$ cat src/rtl/sm_pkg.sv
// Shared types and default widths for the sign-magnitude accumulator.
package sm_pkg;

    localparam int SM_N_DEF     = 4;
    localparam int SM_ACC_W_DEF = 8;
    localparam int SM_COUNT_DEF = 4;

    typedef enum logic {
        ACC = 1'b0,
        OUT = 1'b1
    } sm_state_e;

    // Counter must be able to hold COUNT itself.
    function automatic int sm_cnt_w(input int count);
        return (count < 2) ? 1 : $clog2(count + 1);
    endfunction

endpackage

$ cat src/rtl/sm_addsub_w.sv
// Combinational sign-magnitude add/subtract of two W-bit magnitudes.
// carry is only ever set by a same-sign add that exceeds W bits.
module sm_addsub_w #(
    parameter int W = 7
) (
    input  logic         a_sign,
    input  logic [W-1:0] a_mag,
    input  logic         b_sign,
    input  logic [W-1:0] b_mag,
    output logic         r_sign,
    output logic [W-1:0] r_mag,
    output logic         carry
);

    always_comb begin
        r_sign = a_sign;
        r_mag  = '0;
        carry  = 1'b0;
        if (a_sign == b_sign) begin
            {carry, r_mag} = {1'b0, a_mag} + {1'b0, b_mag};
        end else if (b_mag > a_mag) begin
            r_mag  = b_mag - a_mag;
            r_sign = b_sign;
        end else begin
            // Equal magnitudes land here and keep the accumulator sign.
            r_mag = a_mag - b_mag;
        end
    end

endmodule

$ cat src/rtl/sm_accumulator.sv
// Sign-magnitude block accumulator: sums COUNT samples, then presents the result.
// Define SM_ACC_SAT_EN to saturate on overflow instead of wrapping.
module sm_accumulator
    import sm_pkg::*;
#(
    parameter int N     = SM_N_DEF,
    parameter int ACC_W = SM_ACC_W_DEF,
    parameter int COUNT = SM_COUNT_DEF
) (
    input  logic             clk,
    input  logic             rst,
    input  logic             clr,
    input  logic             in_valid,
    input  logic [N-1:0]     in_data,
    output logic             in_ready,
    output logic             out_valid,
    output logic [ACC_W-1:0] out_data,
    output logic             out_ovf,
    input  logic             out_ready
);

    localparam int M  = ACC_W - 1;
    localparam int CW = sm_cnt_w(COUNT);

    sm_state_e    state_q, state_d;
    logic         acc_sign_q, acc_sign_d;
    logic [M-1:0] acc_mag_q, acc_mag_d;
    logic [CW-1:0] cnt_q, cnt_d;
    logic         ovf_q, ovf_d;

    logic         in_sign;
    logic [M-1:0] in_mag;
    logic         sum_sign, sum_carry;
    logic [M-1:0] sum_mag;
    logic         nxt_sign;
    logic [M-1:0] nxt_mag;
    logic         accept, release_blk;

    assign in_sign = in_data[N-1];
    assign in_mag  = {{(M-N+1){1'b0}}, in_data[N-2:0]};

    sm_addsub_w #(.W(M)) u_addsub (
        .a_sign (acc_sign_q),
        .a_mag  (acc_mag_q),
        .b_sign (in_sign),
        .b_mag  (in_mag),
        .r_sign (sum_sign),
        .r_mag  (sum_mag),
        .carry  (sum_carry)
    );

    always_comb begin
        nxt_sign = sum_sign;
        nxt_mag  = sum_mag;
`ifdef SM_ACC_SAT_EN
        if (sum_carry) nxt_mag = '1;
`endif
        // A wrapped or cancelled result must never leave a negative zero.
        if (nxt_mag == '0) nxt_sign = 1'b0;
    end

    assign accept      = (state_q == ACC) && in_valid;
    assign release_blk = (state_q == OUT) && out_ready;

    always_comb begin
        state_d    = state_q;
        acc_sign_d = acc_sign_q;
        acc_mag_d  = acc_mag_q;
        cnt_d      = cnt_q;
        ovf_d      = ovf_q;
        if (clr || release_blk) begin
            state_d    = ACC;
            acc_sign_d = 1'b0;
            acc_mag_d  = '0;
            cnt_d      = '0;
            ovf_d      = 1'b0;
        end else if (accept) begin
            acc_sign_d = nxt_sign;
            acc_mag_d  = nxt_mag;
            cnt_d      = cnt_q + CW'(1);
            ovf_d      = ovf_q | sum_carry;
            if (cnt_q == CW'(COUNT - 1)) state_d = OUT;
        end
    end

    always_ff @(posedge clk) begin
        if (rst) begin
            state_q    <= ACC;
            acc_sign_q <= 1'b0;
            acc_mag_q  <= '0;
            cnt_q      <= '0;
            ovf_q      <= 1'b0;
        end else begin
            state_q    <= state_d;
            acc_sign_q <= acc_sign_d;
            acc_mag_q  <= acc_mag_d;
            cnt_q      <= cnt_d;
            ovf_q      <= ovf_d;
        end
    end

    assign in_ready  = (state_q == ACC);
    assign out_valid = (state_q == OUT);
    assign out_data  = {acc_sign_q, acc_mag_q};
    assign out_ovf   = ovf_q;

endmodule

$ cat config.mk
export PLATFORM = asap7
export DESIGN_NAME = sm_accumulator
export DESIGN_NICKNAME = d
export VERILOG_FILES = /design/src/rtl/sm_pkg.sv /design/src/rtl/sm_addsub_w.sv /design/src/rtl/sm_accumulator.sv
export SDC_FILE = /design/constraint.sdc
export NUM_CORES = 1
export LEC_CHECK = 0
export BUFFER_PORTS_ARGS = -buffer_cell BUFx2_ASAP7_75t_R
export CELL_PAD_IN_SITES_DETAIL_PLACEMENT = 1
export CELL_PAD_IN_SITES_GLOBAL_PLACEMENT = 2
export CORE_AREA = 1 1 9.2 7
export CORNER = TC
export CTS_BUF_LIST = BUFx2_ASAP7_75t_R BUFx4_ASAP7_75t_R BUFx8_ASAP7_75t_R
export DETAILED_ROUTE_END_ITERATION = 8
export DIE_AREA = 0 0 10.2 8
export GPL_TIMING_DRIVEN = 0
export MAX_ROUTING_LAYER = M5
export PLACE_DENSITY = 0.95
export SYNTH_ARGS = -nofsm -noshare
export SYNTH_HDL_FRONTEND = slang
export SYNTH_SLANG_ARGS = --single-unit
$ cat constraint.sdc
# times in ps, capacitances in fF
create_clock -name clk -period 860 [get_ports clk]
set_input_delay 43 -clock clk [delete_from_list [all_inputs] [get_ports clk]]
set_output_delay 43 -clock clk [all_outputs]
set_load 10 [all_outputs]
$ cat asap7_excerpts/config.mk
# Some lines of asap7/config.mk
# The design's config.mk overrides what is set with ?=.
export DONT_USE_CELLS          = *x1p*_ASAP7* *xp*_ASAP7*
export DONT_USE_CELLS          += SDF* ICG*
export IO_PLACER_H             ?= M4
export IO_PLACER_V             ?= M5
export PLACE_DENSITY ?= 0.60
export MIN_ROUTING_LAYER       ?= M2
export MIN_CLK_ROUTING_LAYER   ?= M4
export MAX_ROUTING_LAYER       ?= M7
$ cat asap7_excerpts/tech.lef
# Some lines of asap7/lef/asap7_tech_1x_201209.lef
LAYER M1
  TYPE ROUTING ;
  DIRECTION VERTICAL ;
  PITCH 0.036 ;
  WIDTH 0.018 ;
END M1
LAYER M2
  TYPE ROUTING ;
  DIRECTION HORIZONTAL ;
  WIDTH 0.018 ;
  PITCH 0.045 0.036 ;
END M2
LAYER M3
  TYPE ROUTING ;
  DIRECTION VERTICAL ;
  PITCH 0.036 ;
  WIDTH 0.018 ;
END M3
LAYER M4
  TYPE ROUTING ;
  DIRECTION HORIZONTAL ;
  PITCH 0.048 ;
  WIDTH 0.024 ;
END M4
LAYER M5
  TYPE ROUTING ;
  DIRECTION VERTICAL ;
  PITCH 0.048 ;
  WIDTH 0.024 ;
END M5
LAYER M6
  TYPE ROUTING ;
  DIRECTION HORIZONTAL ;
  PITCH 0.064 ;
  WIDTH 0.032 ;
END M6
LAYER M7
  TYPE ROUTING ;
  DIRECTION VERTICAL ;
  PITCH 0.064 ;
  WIDTH 0.032 ;
  TYPE ROUTING ;
  DIRECTION VERTICAL ;
END M7
# Some lines of asap7/lef/asap7sc7p5t_28_R_1x_220121a.lef
SITE asap7sc7p5t
  CLASS CORE ;
  SIZE 0.054 BY 0.270 ;
END asap7sc7p5t
$ cat asap7_excerpts/setRC.tcl
# Some lines of asap7/setRC.tcl
# Resistance in kohm and capacitance in fF, per um of wire. Final timing uses extracted values instead.
set_layer_rc -layer M2 -resistance 4.62311E-02 -capacitance 1.84542E-01
set_layer_rc -layer M3 -resistance 3.63251E-02 -capacitance 1.53955E-01
set_layer_rc -layer M4 -resistance 2.03083E-02 -capacitance 1.89434E-01
set_layer_rc -layer M5 -resistance 1.93005E-02 -capacitance 1.71593E-01
set_layer_rc -layer M6 -resistance 1.18619E-02 -capacitance 1.76146E-01
set_layer_rc -layer M7 -resistance 1.25311E-02 -capacitance 1.47030E-01
set_wire_rc -signal -resistance 3.23151E-02 -capacitance 1.73323E-01
set_wire_rc -clock -resistance 5.13971E-02 -capacitance 1.44549E-01
$ cat asap7_excerpts/cells.lib
/* Excerpt of the cell library that the flow read, with its values unchanged. Cells: for some kinds
   of gate, the type with the most instances after synthesis of run 1. It also covers part of the
   worst setup path after synthesis of run 1. Some of that path's arcs have their delay table, with
   only the index points near the path's slews and loads. Where several tables fit an arc's edges,
   the slowest sets its delay; tables that set no delay on this path are left out. Units and nominal
   conditions, the same in each file, are given once. Other cells, attributes and tables are
   omitted. */
/* asap7/lib/NLDM/asap7sc7p5t_AO_RVT_TT_nldm_211120.lib.gz */
library (asap7sc7p5t_AO_RVT_TT_nldm_211120) {
  delay_model : table_lookup;
  capacitive_load_unit (1,ff);
  leakage_power_unit : "1pW";
  time_unit : "1ps";
  voltage_unit : "1V";
  nom_temperature : 25;
  nom_voltage : 0.7;
  operating_conditions (PVT_0P7V_25C) {
    process : 1;
    temperature : 25;
    voltage : 0.7;
  }
  lu_table_template (delay_template_7x7_x1) {
    variable_1 : input_net_transition;
    variable_2 : total_output_net_capacitance;
  }
  cell (AOI221x1_ASAP7_75t_R) {
    area : 0.20412;
    pin (Y) {
      direction : output;
      function : "(!A1 * !B1 * !C) + (!A1 * !B2 * !C) + (!A2 * !B1 * !C) + (!A2 * !B2 * !C)";
      timing () {
        related_pin : "C";
        timing_sense : negative_unate;
        timing_type : combinational;
        when : "(A1 * !A2 * B1 * !B2)";
        cell_rise (delay_template_7x7_x1) {
          index_1 ("5, 10, 20");
          index_2 ("2.88, 5.76");
          values ( \
            "25.219, 41.8632", \
            "26.5795, 43.2508", \
            "29.4143, 46.2969" \
          );
        }
      }
    }
    pin (A1) {
      direction : input;
      capacitance : 0.882277;
    }
    pin (A2) {
      direction : input;
      capacitance : 0.835462;
    }
    pin (B1) {
      direction : input;
      capacitance : 0.88196;
    }
    pin (B2) {
      direction : input;
      capacitance : 0.841105;
    }
    pin (C) {
      direction : input;
      capacitance : 0.869254;
    }
  }
}
/* asap7/lib/NLDM/asap7sc7p5t_INVBUF_RVT_TT_nldm_220122.lib.gz */
library (asap7sc7p5t_INVBUF_RVT_TT_nldm_211120) {
  lu_table_template (delay_template_7x7_x1) {
    variable_1 : input_net_transition;
    variable_2 : total_output_net_capacitance;
  }
  cell (BUFx4f_ASAP7_75t_R) {
    area : 0.11664;
    pin (Y) {
      direction : output;
      function : "A";
      timing () {
        related_pin : "A";
        timing_sense : positive_unate;
        timing_type : combinational;
        cell_rise (delay_template_7x7_x1) {
          index_1 ("10, 20, 40");
          index_2 ("5.76, 11.52");
          values ( \
            "21.4667, 27.5154", \
            "24.7324, 30.7449", \
            "29.9432, 36.0322" \
          );
        }
      }
    }
    pin (A) {
      direction : input;
      capacitance : 1.00419;
    }
  }
  cell (INVx1_ASAP7_75t_R) {
    area : 0.04374;
    leakage_power () {
      value : 51.1588;
    }
    pin (Y) {
      direction : output;
      function : "!A";
      timing () {
        related_pin : "A";
        timing_sense : negative_unate;
        timing_type : combinational;
        cell_fall (delay_template_7x7_x1) {
          index_1 ("10, 20");
          index_2 ("5.76, 11.52, 23.04, 46.08");
          values ( \
            "24.1492, 42.761, 80.0613, 154.617", \
            "27.697, 46.399, 83.5346, 158.105" \
          );
        }
      }
    }
    pin (A) {
      direction : input;
      capacitance : 0.619928;
    }
  }
}
/* asap7/lib/NLDM/asap7sc7p5t_OA_RVT_TT_nldm_211120.lib.gz */
library (asap7sc7p5t_OA_RVT_TT_nldm_211120) {
  lu_table_template (delay_template_7x7_x1) {
    variable_1 : input_net_transition;
    variable_2 : total_output_net_capacitance;
  }
  cell (OA211x2_ASAP7_75t_R) {
    area : 0.11664;
    leakage_power () {
      value : 158.446;
    }
    pin (Y) {
      direction : output;
      function : "(A1 * B * C) + (A2 * B * C)";
      timing () {
        related_pin : "C";
        timing_sense : positive_unate;
        timing_type : combinational;
        when : "(A1 * A2 * B)";
        cell_fall (delay_template_7x7_x1) {
          index_1 ("40, 80, 160");
          index_2 ("1.44, 2.88, 5.76");
          values ( \
            "49.774, 53.8421, 60.2916", \
            "64.0913, 68.2256, 74.6866", \
            "86.499, 91.0953, 98.195" \
          );
        }
      }
    }
    pin (A1) {
      direction : input;
      capacitance : 0.488092;
    }
    pin (A2) {
      direction : input;
      capacitance : 0.516908;
    }
    pin (B) {
      direction : input;
      capacitance : 0.393812;
    }
    pin (C) {
      direction : input;
      capacitance : 0.404454;
    }
  }
}
/* asap7/lib/NLDM/asap7sc7p5t_SEQ_RVT_TT_nldm_220123.lib */
library (asap7sc7p5t_SEQ_RVT_TT_nldm_220123) {
  lu_table_template (delay_template_7x7) {
    variable_1 : input_net_transition;
    variable_2 : total_output_net_capacitance;
  }
  cell (DFFHQNx1_ASAP7_75t_R) {
    area : 0.2916;
    leakage_power () {
      value : 229.737;
    }
    pin (QN) {
      direction : output;
      function : "IQN";
      timing () {
        related_pin : "CLK";
        timing_sense : non_unate;
        timing_type : rising_edge;
        cell_rise (delay_template_7x7) {
          index_1 ("5, 10");
          index_2 ("0.72, 1.44");
          values ( \
            "46.8856, 51.7585", \
            "48.6113, 53.4897" \
          );
        }
      }
    }
    pin (CLK) {
      direction : input;
      capacitance : 0.474736;
    }
    pin (D) {
      direction : input;
      capacitance : 0.558822;
    }
    ff (IQN,IQNN) {
      clocked_on : "CLK";
      next_state : "!D";
    }
  }
}
/* asap7/lib/NLDM/asap7sc7p5t_SIMPLE_RVT_TT_nldm_211120.lib.gz */
library (asap7sc7p5t_SIMPLE_RVT_TT_nldm_211120) {
  cell (NAND2x1_ASAP7_75t_R) {
    area : 0.08748;
    leakage_power () {
      value : 91.2355;
    }
    pin (Y) {
      direction : output;
      function : "(!A) + (!B)";
    }
    pin (A) {
      direction : input;
      capacitance : 0.990183;
    }
    pin (B) {
      direction : input;
      capacitance : 0.990331;
    }
  }
  cell (OR3x1_ASAP7_75t_R) {
    area : 0.08748;
    leakage_power () {
      value : 98.7865;
    }
    pin (Y) {
      direction : output;
      function : "(A) + (B) + (C)";
    }
    pin (A) {
      direction : input;
      capacitance : 0.591509;
    }
    pin (B) {
      direction : input;
      capacitance : 0.553062;
    }
    pin (C) {
      direction : input;
      capacitance : 0.553348;
    }
  }
}
The excerpt's cells in the synthesized netlist of run 1.
Instances and area: DFFHQNx1 (number 13, area of all instances 3.791 um2); INVx1 (number 12, area of all instances 0.525 um2); NAND2x1 (number 11, area of all instances 0.962 um2); OR3x1 (number 10, area of all instances 0.875 um2); OA211x2 (number 9, area of all instances 1.050 um2); BUFx4f (number 2, area of all instances 0.233 um2); AOI221x1 (number 1, area of all instances 0.204 um2); types not in the excerpt (27) (number 93, area of all instances 10.906 um2); all cells (number 151, area of all instances 18.546 um2).

Slew, load and delay along the worst setup path after synthesis of run 1. OpenSTA, ideal clock, no wires.

Path type: flip-flop to flip-flop. Launch clock arrival: 0.0 ps.

Arcs: DFFHQNx1 (arc CLK->QN, edges rise->rise, input transition 0.0 ps, load capacitance 1.00 fF, cell delay 47.1 ps); BUFx4f (arc A->Y, edges rise->rise, input transition 20.6 ps, load capacitance 6.75 fF, cell delay 25.9 ps); INVx1 (arc A->Y, edges rise->fall, input transition 19.0 ps, load capacitance 11.53 fF, cell delay 46.1 ps); OA211x2 (arc C->Y, edges fall->fall, input transition 78.5 ps, load capacitance 1.35 fF, cell delay 63.3 ps); AOI221x1 (arc C->Y, edges fall->rise, input transition 16.5 ps, load capacitance 3.73 fF, cell delay 33.4 ps); OR3x1 (arc B->Y, edges rise->rise, input transition 57.8 ps, load capacitance 1.82 fF, cell delay 29.9 ps); AO21x1 (arc A1->Y, edges rise->rise, input transition 19.8 ps, load capacitance 1.01 fF, cell delay 21.3 ps); AO221x1 (arc A2->Y, edges rise->rise, input transition 13.8 ps, load capacitance 0.87 fF, cell delay 28.9 ps); OA31x2 (arc A2->Y, edges rise->rise, input transition 14.9 ps, load capacitance 0.56 fF, cell delay 26.5 ps).

Arrival time: 322.3 ps. Data required time: 840.3 ps. Path slack: 517.9 ps.

==> results by group, run 1 <==
Setup path
  – Crit path kind: register to register
  – CP max FO: 10
  – Critical path data required time: 901 ps
  – Worst path cell trace: XNOR2x1 > BUFx6f > AND5x1 > AOI211x1 > OA211x2 > OR3x1 > AO21x1 > OA31x2
  – WP data arrival: 390 ps
  – Largest stage delay on the critical path: 73 ps
  – Setup crit end kind: register
  – Setup crit start: acc_sign_q$_SDFFE_PP0P_
  – Worst R2R Start: acc_sign_q$_SDFFE_PP0P_
  – Worst setup SP type: register
  – CP max-delay cell: DFFHQNx1

Clock network
  – Hold buffers post-CTS: 0
  – CTS sink count: 13
  – Clk root buf: BUFx2
  – CTS tree: built
  – Post-cts resize count: 0
  – Skew-Pair Late Insertion Delay: 41 ps
  – CTS buffer count: 3
  – Htree depth: 1
  – Max Buffers Root-to-Sink: 2
  – Post-CTS setup buffers: 0
  – Clock-pin slew on the worst setup and hold paths: 24 ps

Routing
  – Final WL: 405 um
  – DRC: 0
  – Initial drt markers: 32
  – Routed vias/inst: 6.93
  – Wl on M2: 174 um
  – Antenna Nets Post-Route: 0
  – WL M4: 23 um
  – DR pass1 iterations: 2
  – WL M3: 197 um
  – WL/cell: 1.89 um
  – Via count: 1484

Yosys
  – Avg Cell Area, Syn: 0.123 um2
  – Top cells by count, synth: DFFHQNx1, INVx1, NAND2x1, OR3x1
  – Yosys top cell by area: DFFHQNx1
  – Ys async rst share: 0
  – Simple-Gate Fraction of Synth Area: 0.279
  – Xor and xnor area share after synthesis: 0.106
  – Yosys reg bits: 13
  – Ranking of synthesized cells by area: DFFHQNx1, OA211x2, NAND2x1, XNOR2x2, AO221x1
  – Most common cell in the netlist: DFFHQNx1
  – Net Count, Synth: 160
  – Yosys top cell area share: 0.204
  – Compound-Gate Fraction of Synth Area: 0.305
  – Synthesis Warnings: 1
  – Adder-cell share of the synthesized area: 0.00708
  – Cell variety after synth: 34
  – Post-Syn Instances: 151
  – Post-Syn Area: 18.5 um2
  – Register area share after synthesis: 0.204
  – Largest family of logic cells by synthesized area: compound AO/OA/AOI/OAI gates
  – Post-synth top flop: DFFHQNx1

Die
  – Die width: 10.2 um
  – Row count: 21
  – I/O Pins: 20
  – Die footprint: 81.6 um2
  – Die Ht: 8 um
  – Core Area: 46.2 um2
  – Initial Utilization: 0.401

Cells and area
  – Fill count: 343
  – Syn-to-layout area delta: 14.9%
  – NumNets Final: 182
  – Ant. Diodes: 0
  – Share of post-route cells with drive strength above 1: 0.413
  – Fin cells: 214
  – Final Cell Area: 21.3 um2

Global routing
  – First-pass GRT wire length: 672 um
  – Gr ovfl total: 0
  – Vias in the first global route: 1452
  – Total track usage: 0.0812
  – Largest net degree at the start of global routing: 11

Hold path
  – Hold WC Path Type: primary input to register
  – Hold Startpoint: in_valid

STA
  – Clk_skew: 3.17 ps
  – Slew @ Worst Pin: 73.0 ps
  – WHS: 35.1 ps
  – Setup TNS: 0 ps
  – Final Hold Fails: 0
  – Final Max Tran Viols: 0
  – FMAX: 2.86 GHz
  – Final setup violation count: 0
  – Min Tclk post-route: 350 ps
  – Unrepaired setup endpoints after global routing: false
  – Tcrit/Tclk final: 0.407
  – Worst relative slew slack: 0.772

Power and ir drop
  – Leak: 18.1 nW
  – Peak supply drop: 0.781 mV
  – Pwr/cell area: 2490 nW/um2

Placed design
  – Post-DP HPWL: 329 um
  – Final RePlAce weighted congestion: 0.580
  – Placed instance count: 210
  – Placement Cell Area: 21.0 um2
  – Port bufs: 17

Outcome
  – Status: completed

Run
  – Max_cap viols: 0
-- placed cells by master (no fill, tap or decap) --
cell type  count
BUFx2         26
DFFHQNx1      13
INVx1         12
NAND2x1       11
OR3x1         10
OA211x2        9
AO21x1         9
AND3x1         8
OAI21x1        7
AND2x2         6
AO221x1        6
XNOR2x2        6
BUFx3          5
OR4x1          4
AND4x1         4
AOI211x1       3
XOR2x2         3
NOR2x1         3
NAND3x1        3
INVx2          2
BUFx4f         2
OA22x2         2
OR2x2          2
XNOR2x1        2
AOI21x1        2
OA21x2         2
OA31x2         2
AND5x1         2
AOI221x1       1
BUFx6f         1
MAJx2          1
XOR2x1         1
NAND2x2        1
AO31x2         1
-- cells by family after synthesis --
kind of cell             after synthesis
AND/OR/NAND/NOR                       54
AO/OA/AOI/OAI                         44
buffers and inverters                 27
flip-flops                            13
XOR/XNOR                              12
adder cells (fa/ha/maj)                1
-- layer usage --
layer  up-vias  global-route usage  part of all wire
M3          51               0.126              0.49
M1         581                   -                 -
M4          12              0.0142             0.057
M6           0                   -                 0
M5           0              0.0143             0.025
M7           -                   -                 0
M2         840               0.148              0.43
-- flip-flops by register name, summed over array words and instances, names as in the netlist --
register,flops
acc_mag_q,7
cnt_q,3
acc_sign_q,1
out_ovf,1
out_valid,1
-- power by group --
group | switching (mW) | total [mW] | internal, mW
combinational | 0.0130 | 0.0235 | 0.0104
clock | 0.00558 | 0.0103 | 0.00472
sequential | 0.000603 | 0.0192 | 0.0186
-- through the flow --
stage                     power (mW)  worst slack [ps]   util
after detailed placement      0.0433               514  0.454
after floorplan               0.0399               518      -
after CTS                     0.0530               513  0.461
after global routing          0.0546               507  0.461
final                         0.0529               510  0.461
after global placement        0.0428               521  0.454
-- path summary, 6_finish.rpt --
path / to / slack (ps) / cells past startpoint
hold / removal: acc_mag_q[1]$_SDFFE_PP0P_ / 35 / 3
setup / recovery: acc_sign_q$_SDFFE_PP0P_ / 510 / 8
hold reg to reg: out_ovf$_SDFFE_PP0P_ / 53 / 1
setup reg to reg: acc_sign_q$_SDFFE_PP0P_ / 510 / 8
-- layout make-up --
| type | instances | area, um2 | area share |
|---|---|---|---|
| flip-flops and latches | 13 | 3.79 | 0.178 |
| clock buffers | 4 | 0.292 | 0.0137 |
| inverters | 14 | 0.642 | 0.0301 |
| well taps | 42 | 1.22 | 0.0575 |
| multi-input cells | 111 | 12.9 | 0.607 |
| plain buffers | 13 | 1.18 | 0.0554 |
| repair buffers | 17 | 1.24 | 0.0582 |
-- critical path: cells and delay by family, from the launching register on --
family / cells / cell delay (ps)
buffers and inverters: 1 / 30
AO/OA/AOI/OAI: 4 / 134
flip-flops: 1 / 73
XOR/XNOR: 1 / 39
AND/OR/NAND/NOR: 2 / 71
No activity file was read; power rests on OpenSTA's default activity.
==> inputs of run 2 (changes only) <==
--- a/config.mk
+++ b/config.mk
@@ -8,14 +8,14 @@
 export BUFFER_PORTS_ARGS = -buffer_cell BUFx2_ASAP7_75t_R
 export CELL_PAD_IN_SITES_DETAIL_PLACEMENT = 1
 export CELL_PAD_IN_SITES_GLOBAL_PLACEMENT = 2
-export CORE_AREA = 1 1 9.2 7
+export CORE_AREA = 1 1 9.5 7.2
 export CORNER = TC
 export CTS_BUF_LIST = BUFx2_ASAP7_75t_R BUFx4_ASAP7_75t_R BUFx8_ASAP7_75t_R
 export DETAILED_ROUTE_END_ITERATION = 8
-export DIE_AREA = 0 0 10.2 8
+export DIE_AREA = 0 0 10.5 8.2
 export GPL_TIMING_DRIVEN = 0
 export MAX_ROUTING_LAYER = M5
-export PLACE_DENSITY = 0.95
+export PLACE_DENSITY = 0.9
 export SYNTH_ARGS = -nofsm -noshare
 export SYNTH_HDL_FRONTEND = slang
 export SYNTH_SLANG_ARGS = --single-unit
==> constraint.sdc (replaced) <==
# times in ps, capacitances in fF
create_clock -name clk -period 360 [get_ports clk]
set_input_delay 18 -clock clk [delete_from_list [all_inputs] [get_ports clk]]
set_output_delay 18 -clock clk [all_outputs]
set_load 10 [all_outputs]
==> run 2 against run 1 <==
Effect of this change:
- register-to-register slack lost 490 ps
- sequential share of layout area is essentially flat
- worst setup slack worse by 490 ps
- clock skew is 0.15 ps higher
- total power up 140%
- critical path type unchanged
- sequential power increased by 140%
- largest cell class unchanged
- non-clock buffer count unchanged
- global-route usage decreased by 0.49 points
- first-iteration DRC count up 19%
- sequential cell count is the same
- core utilization shrank 3.4 points
==> results by group, run 2 (same netlist as run 1, synthesis figures left out) <==
Outcome
  – Status: completed

Routing
  – WL/cell: 1.88 um (-0.44%)
  – DR pass1 iterations: 3 (+1)
  – DRC: 0 (unchanged)
  – Via count: 1522 (+2.6%)
  – Initial drt markers: 38 (+19%)
  – Final WL: 407 um (+0.49%)
  – Antenna Nets Post-Route: 0 (unchanged)
  – Routed vias/inst: 7.05 (+1.6%)

Setup path
  – Setup crit start: acc_sign_q$_SDFFE_PP0P_
  – Reg-to-reg slack, setup: 16 ps (-494 ps)
  – RR Endpoint: acc_sign_q$_SDFFE_PP0P_
  – Worst setup SP type: register
  – Crit path kind: register to register
  – CP Capture Point: acc_sign_q$_SDFFE_PP0P_
  – WP data arrival: 385 ps (-5 ps)
  – Critical path data required time: 401 ps (-499 ps)
  – Setup crit end kind: register
  – Worst R2R Start: acc_sign_q$_SDFFE_PP0P_
  – CP max FO: 10 (unchanged)
  – FF-to-FF path depth: 8 (unchanged)

Power and ir drop
  – Peak supply drop: 1.66 mV (+110%)
  – Comb power frac: 0.442 (about the same)
  – Seq pwr share: 0.361 (about the same)
  – Switching portion of total power: 0.364 (+0.00175)
  – Internal Power: 80.6 uW (+140%)
  – Pwr/cell area: 5940 nW/um2 (+140%)
  – Clock power share: 0.197 (+0.003)
  – NetSw: 46.2 uW (+140%)
  – Leak: 18.1 nW (unchanged)

Global routing
  – Top Usage Layer GRT: M2
  – M2 usage: 0.128 (-0.0196)
  – Largest net degree at the start of global routing: 11 (unchanged)
  – M3 Track Usage GR: 0.123 (-0.00246)
  – Gr ovfl total: 0 (unchanged)
  – M4 Use GR: 0.0140 (-0.000223)
  – Total track usage: 0.0762 (-0.00493)
  – First-pass GRT wire length: 656 um (-2.4%)
  – Vias in the first global route: 1445 (-0.48%)

STA
  – Unrepaired setup endpoints after global routing: false
  – Final Max Tran Viols: 0 (unchanged)
  – FMAX: 2.91 GHz (+1.7%)
  – Slew @ Worst Pin: 72.5 ps (-0.513 ps)
  – Worst relative slew slack: 0.773 (+0.00160)
  – Final Hold Fails: 0 (unchanged)
  – Min Tclk post-route: 344 ps (-5.88 ps)
  – WHS: 9.54 ps (-25.6 ps)
  – Final setup violation count: 0 (unchanged)
  – Setup TNS: 0 ps (unchanged)
  – Clk_skew: 3.32 ps (+0.145 ps)
  – Tcrit/Tclk final: 0.955 (+0.548)

Cells and area
  – Syn-to-layout area delta: 15.2%
  – Most frequent cells in the layout: BUFx2, DFFHQNx1, INVx1, NAND2x1, OR3x1
  – NumNets Final: 182 (unchanged)
  – Commonest non-fill, non-tap cell in the layout: BUFx2
  – Fill count: 350 (+2.0%)
  – Regs by FF count: acc_mag_q: 7 flops, cnt_q: 3 flops
  – Number of flip-flops in the largest register: 7 (unchanged)
  – Largest register by flop count: acc_mag_q
  – Share of post-route cells with drive strength above 1: 0.413 (unchanged)
  – Ant. Diodes: 0 (unchanged)

Placed design
  – Final RePlAce weighted congestion: 0.570 (-1.8%)
  – Post-DP HPWL: 329 um (about the same)
  – Port bufs: 17 (unchanged)

Clock network
  – CTS sink count: 13 (unchanged)
  – CTS tree: built
  – Post-CTS setup buffers: 0 (unchanged)
  – Clock-pin slew on the worst setup and hold paths: 24 ps (about the same)
  – Skew-Pair Late Insertion Delay: 42 ps (about the same)
  – Max Buffers Root-to-Sink: 2 (unchanged)
  – Htree depth: 1 (unchanged)
  – Post-cts resize count: 0 (unchanged)
  – CTS buffer count: 3 (unchanged)
  – Clk root buf: BUFx2
  – Hold buffers post-CTS: 0 (unchanged)

Run
  – Max_cap viols: 0 (unchanged)

Die
  – Row count: 22 (+4.8%)
  – I/O Pins: 20 (unchanged)
  – Die footprint: 86.1 um2 (+5.5%)
  – Core Area: 50.0 um2 (+8.2%)
  – Initial Utilization: 0.371 (-0.0305)
  – Die width: 10.5 um (+2.9%)
  – Die Ht: 8.20 um (+2.5%)

Hold path
  – Hold WC Path Type: primary input to register
  – WHS Path Cells: 3 (unchanged)
==> run 2: cell type report <==
type                            instances  area, um2  share of cell area
Multi-Input combinational cell        111       12.9               0.605
Sequential cell                        13       3.79               0.177
Timing Repair Buffer                   17       1.24              0.0580
Tap cell                               44       1.28              0.0601
Inverter                               14      0.642              0.0300
Clock buffer                            4      0.292              0.0137
Buffer                                 13       1.18              0.0553
==> run 2: routing by layer <==
layer | vias to the layer above | wire length [um] | part of all wire
M3 | 54 | 202 | 0.50
M5 | 0 | 14 | 0.034
M1 | 583 | - | -
M4 | 22 | 16 | 0.039
M7 | - | 0 | 0
M2 | 863 | 174 | 0.43
M6 | 0 | 0 | 0
==> run 2: power groups by stage <==
stage                     sequential [mW]  combinational (mW)  clock [mW]
final                              0.0458              0.0560      0.0249
after global routing               0.0459              0.0584      0.0265
after CTS                          0.0459              0.0560      0.0252
after detailed placement           0.0476              0.0558           0
after global placement             0.0476              0.0547           0
after floorplan                    0.0474              0.0479           0
==> run 2: worst min-delay path by stage <==
stage,startpoint,end
2_1_floorplan,in_valid,acc_mag_q[1]$_SDFFE_PP0P_
3_3_place_gp,out_ovf$_SDFFE_PP0P_,out_ovf$_SDFFE_PP0P_
3_5_place_dp,out_ovf$_SDFFE_PP0P_,out_ovf$_SDFFE_PP0P_
4_1_cts,in_valid,acc_mag_q[1]$_SDFFE_PP0P_
5_1_grt,in_valid,acc_mag_q[1]$_SDFFE_PP0P_
6_report,in_valid,acc_mag_q[1]$_SDFFE_PP0P_
==> run 2: metrics by stage <==
| stage | util | cells | setup slack [ps] | cell area [um2] | total power, mW |
|---|---|---|---|---|---|
| after floorplan | - | 151 | 17.9 | 18.5 | 0.0953 |
| after global placement | 0.421 | 212 | 20.3 | 21.1 | 0.102 |
| after detailed placement | 0.421 | 212 | 18.0 | 21.1 | 0.103 |
| after CTS | 0.427 | 216 | 15.7 | 21.4 | 0.127 |
| after global routing | 0.427 | 216 | 6.86 | 21.4 | 0.131 |
| final | 0.427 | 216 | 16.1 | 21.4 | 0.127 |
==> run 2: worst max-delay path, cell delays in order (launching register included) <==
cell,delay [ps]
DFFHQNx1,73
XNOR2x1,38
BUFx6f,29
AND5x1,40
AOI211x1,22
OA211x2,58
OR3x1,30
AO21x1,24
OA31x2,25
==> inputs of run 3 (changes only) <==
--- a/config.mk
+++ b/config.mk
@@ -16,6 +16,7 @@
 export GPL_TIMING_DRIVEN = 0
 export MAX_ROUTING_LAYER = M5
 export PLACE_DENSITY = 0.9
+export RECOVER_POWER = 25
 export SYNTH_ARGS = -nofsm -noshare
 export SYNTH_HDL_FRONTEND = slang
 export SYNTH_SLANG_ARGS = --single-unit
==> run 3 against run 2 <==
Effect of this change:
- critical path depth unchanged
- largest cell class unchanged
- core utilization about the same
- via count about the same
- combinational power about the same
- wire length up 0.25%
- final area about the same
- cell count unchanged
- clock skew about the same
- worst hold slack about the same
- non-clock buffer count unchanged
- highest routed layer unchanged
- global-route usage unchanged
- worst setup slack about the same
==> results by group, run 3 (same netlist as run 1, synthesis figures left out) <==
Power and ir drop
  – NetSw: 46.2 uW (about the same)
  – Peak supply drop: 1.66 mV (about the same)
  – Comb power frac: 0.442 (about the same)
  – Pwr/cell area: 5940 nW/um2 (about the same)
  – Leak: 18.0 nW (-0.33%)
  – Switching portion of total power: 0.364 (about the same)
  – Clock power share: 0.197 (about the same)
  – Internal Power: 80.5 uW (about the same)
  – Seq pwr share: 0.362 (about the same)

Global routing
  – Gr ovfl total: 0 (unchanged)
  – Largest net degree at the start of global routing: 11 (unchanged)
  – Total track usage: 0.0762 (unchanged)
  – Vias in the first global route: 1445 (unchanged)
  – First-pass GRT wire length: 656 um (unchanged)

Die
  – I/O Pins: 20 (unchanged)
  – Die width: 10.5 um (unchanged)
  – Row count: 22 (unchanged)
  – Core Area: 50.0 um2 (unchanged)
  – Initial Utilization: 0.371 (unchanged)
  – Die Ht: 8.20 um (unchanged)
  – Die footprint: 86.1 um2 (unchanged)

Clock network
  – Post-cts resize count: 0 (unchanged)
  – Clk root buf: BUFx2
  – Max Buffers Root-to-Sink: 2 (unchanged)
  – Post-CTS setup buffers: 0 (unchanged)
  – CTS sink count: 13 (unchanged)
  – Clock-pin slew on the worst setup and hold paths: 24 ps (about the same)
  – CTS tree: built
  – CTS buffer count: 3 (unchanged)
  – Skew-Pair Late Insertion Delay: 42 ps (about the same)
  – Htree depth: 1 (unchanged)
  – Hold buffers post-CTS: 0 (unchanged)

Routing
  – Wl on M2: 173 um (-0.57%)
  – Initial drt markers: 38 (unchanged)
  – DR pass1 iterations: 3 (unchanged)
  – WL/cell: 1.89 um (+0.25%)
  – DRC: 0 (unchanged)
  – Routed vias/inst: 7.04 (about the same)
  – Final WL: 408 um (+0.25%)
  – WL M4: 18 um (+13%)
  – Antenna Nets Post-Route: 0 (unchanged)
  – Via count: 1521 (-0.066%)
  – WL M3: 201 um (-0.50%)

Cells and area
  – Multi-input gate area: 12.9 um2 (unchanged)
  – Regs by FF count: acc_mag_q: 7 flops, cnt_q: 3 flops
  – Number of flip-flops in the largest register: 7 (unchanged)
  – Fill count: 351 (+0.29%)
  – NumNets Final: 182 (unchanged)
  – Most frequent cells in the layout: BUFx2, DFFHQNx1, INVx1, NAND2x1, OR3x1
  – Syn-to-layout area delta: 15.1% (about the same)
  – Ant. Diodes: 0 (unchanged)
  – Share of post-route cells with drive strength above 1: 0.413 (unchanged)
  – Register area: 3.79 um2 (unchanged)
  – Largest register by flop count: acc_mag_q
  – Core Util, Final: 0.427 (about the same)
  – Commonest non-fill, non-tap cell in the layout: BUFx2

Placed design
  – Worst slack, placed: 18.0 ps (unchanged)
  – Port bufs: 17 (unchanged)
  – Final RePlAce weighted congestion: 0.570 (unchanged)
  – Post-DP HPWL: 329 um (unchanged)

STA
  – Worst relative slew slack: 0.773 (about the same)
  – Unrepaired setup endpoints after global routing: false
  – Tcrit/Tclk final: 0.955 (about the same)
  – Final setup violation count: 0 (unchanged)
  – WHS: 9.54 ps (+0.000540 ps)
  – Worst Slack Setup Final: 16.2 ps (+0.0323 ps)
  – Setup TNS: 0 ps (unchanged)
  – Final Hold Fails: 0 (unchanged)
  – Final Max Tran Viols: 0 (unchanged)
  – Slew @ Worst Pin: 72.8 ps (+0.236 ps)
  – FMAX: 2.91 GHz (about the same)
  – Min Tclk post-route: 344 ps (-0.0323 ps)
  – Clk_skew: 3.28 ps (-0.0329 ps)

Setup path
  – Largest stage delay on the critical path: 73 ps (about the same)
  – Worst R2R Start: acc_sign_q$_SDFFE_PP0P_
  – FF-to-FF path depth: 8 (unchanged)
  – CP max FO: 10 (unchanged)
  – Crit path kind: register to register
  – RR Endpoint: acc_sign_q$_SDFFE_PP0P_
  – Critical path data required time: 401 ps (about the same)
  – Worst setup SP type: register
  – Worst path cell trace: XNOR2x1 > BUFx6f > AND5x1 > AOI211x1 > OA211x2 > OR3x1 > AO21x1 > OA31x2
  – Reg-to-reg slack, setup: 16 ps (about the same)
  – CP max-delay cell: DFFHQNx1
  – Setup crit end kind: register
  – WP data arrival: 385 ps (about the same)

Hold path
  – Hold Startpoint: in_valid
  – Hold WC Path Type: primary input to register
  – Hold Path Sink: acc_mag_q[1]$_SDFFE_PP0P_
  – WHS Path Cells: 3 (unchanged)

Outcome
  – Status: completed

Run
  – Max_cap viols: 0 (unchanged)
run 3: how the worst max path moves through the flow:
stage / endpoint / start / depth (start not counted)
6_report: acc_sign_q$_SDFFE_PP0P_ / acc_sign_q$_SDFFE_PP0P_ / 8
2_1_floorplan: acc_sign_q$_SDFFE_PP0P_ / acc_mag_q[1]$_SDFFE_PP0P_ / 8
3_3_place_gp: acc_sign_q$_SDFFE_PP0P_ / acc_sign_q$_SDFFE_PP0P_ / 8
3_5_place_dp: acc_sign_q$_SDFFE_PP0P_ / acc_sign_q$_SDFFE_PP0P_ / 8
5_1_grt: acc_sign_q$_SDFFE_PP0P_ / acc_sign_q$_SDFFE_PP0P_ / 8
4_1_cts: acc_sign_q$_SDFFE_PP0P_ / acc_sign_q$_SDFFE_PP0P_ / 8
run 3: layer usage:
metal  share of wire  up-vias  GRT usage
M6                 0        0          -
M7                 0        -          -
M1                 -      583          -
M3              0.49       56      0.123
M5             0.034        0     0.0169
M2              0.42      860      0.128
M4             0.044       22     0.0140
run 3: critical path, delay by kind of cell, from the launching register on:
family | cells | cell delay [ps]
AND/OR/NAND/NOR | 2 | 71
AO/OA/AOI/OAI | 4 | 130
flip-flops | 1 | 73
XOR/XNOR | 1 | 38
buffers and inverters | 1 | 29
run 3: metrics by stage:
step / total power [mW] / std cells / cell area (um2)
floorplan: 0.0953 / 151 / 18.5
global placement: 0.102 / 212 / 21.1
detailed placement: 0.103 / 212 / 21.1
CTS: 0.127 / 216 / 21.4
global route: 0.131 / 216 / 21.3
finish: 0.127 / 216 / 21.3
run 3: layout make-up:
| class | count | area share |
|---|---|---|
| Clock buffer | 4 | 0.0137 |
| Timing Repair Buffer | 17 | 0.0581 |
| Sequential cell | 13 | 0.178 |
| Inverter | 14 | 0.0301 |
| Tap cell | 44 | 0.0601 |
| Multi-Input combinational cell | 111 | 0.606 |
| Buffer | 13 | 0.0546 |
run 3: power groups by stage:
stage          Combinational, mW  Clock (mW)  Sequential [mW]
2_1_floorplan             0.0479           0           0.0474
3_3_place_gp              0.0547           0           0.0476
3_5_place_dp              0.0558           0           0.0476
4_1_cts                   0.0560      0.0252           0.0459
5_1_grt                   0.0584      0.0265           0.0459
6_report                  0.0560      0.0249           0.0458
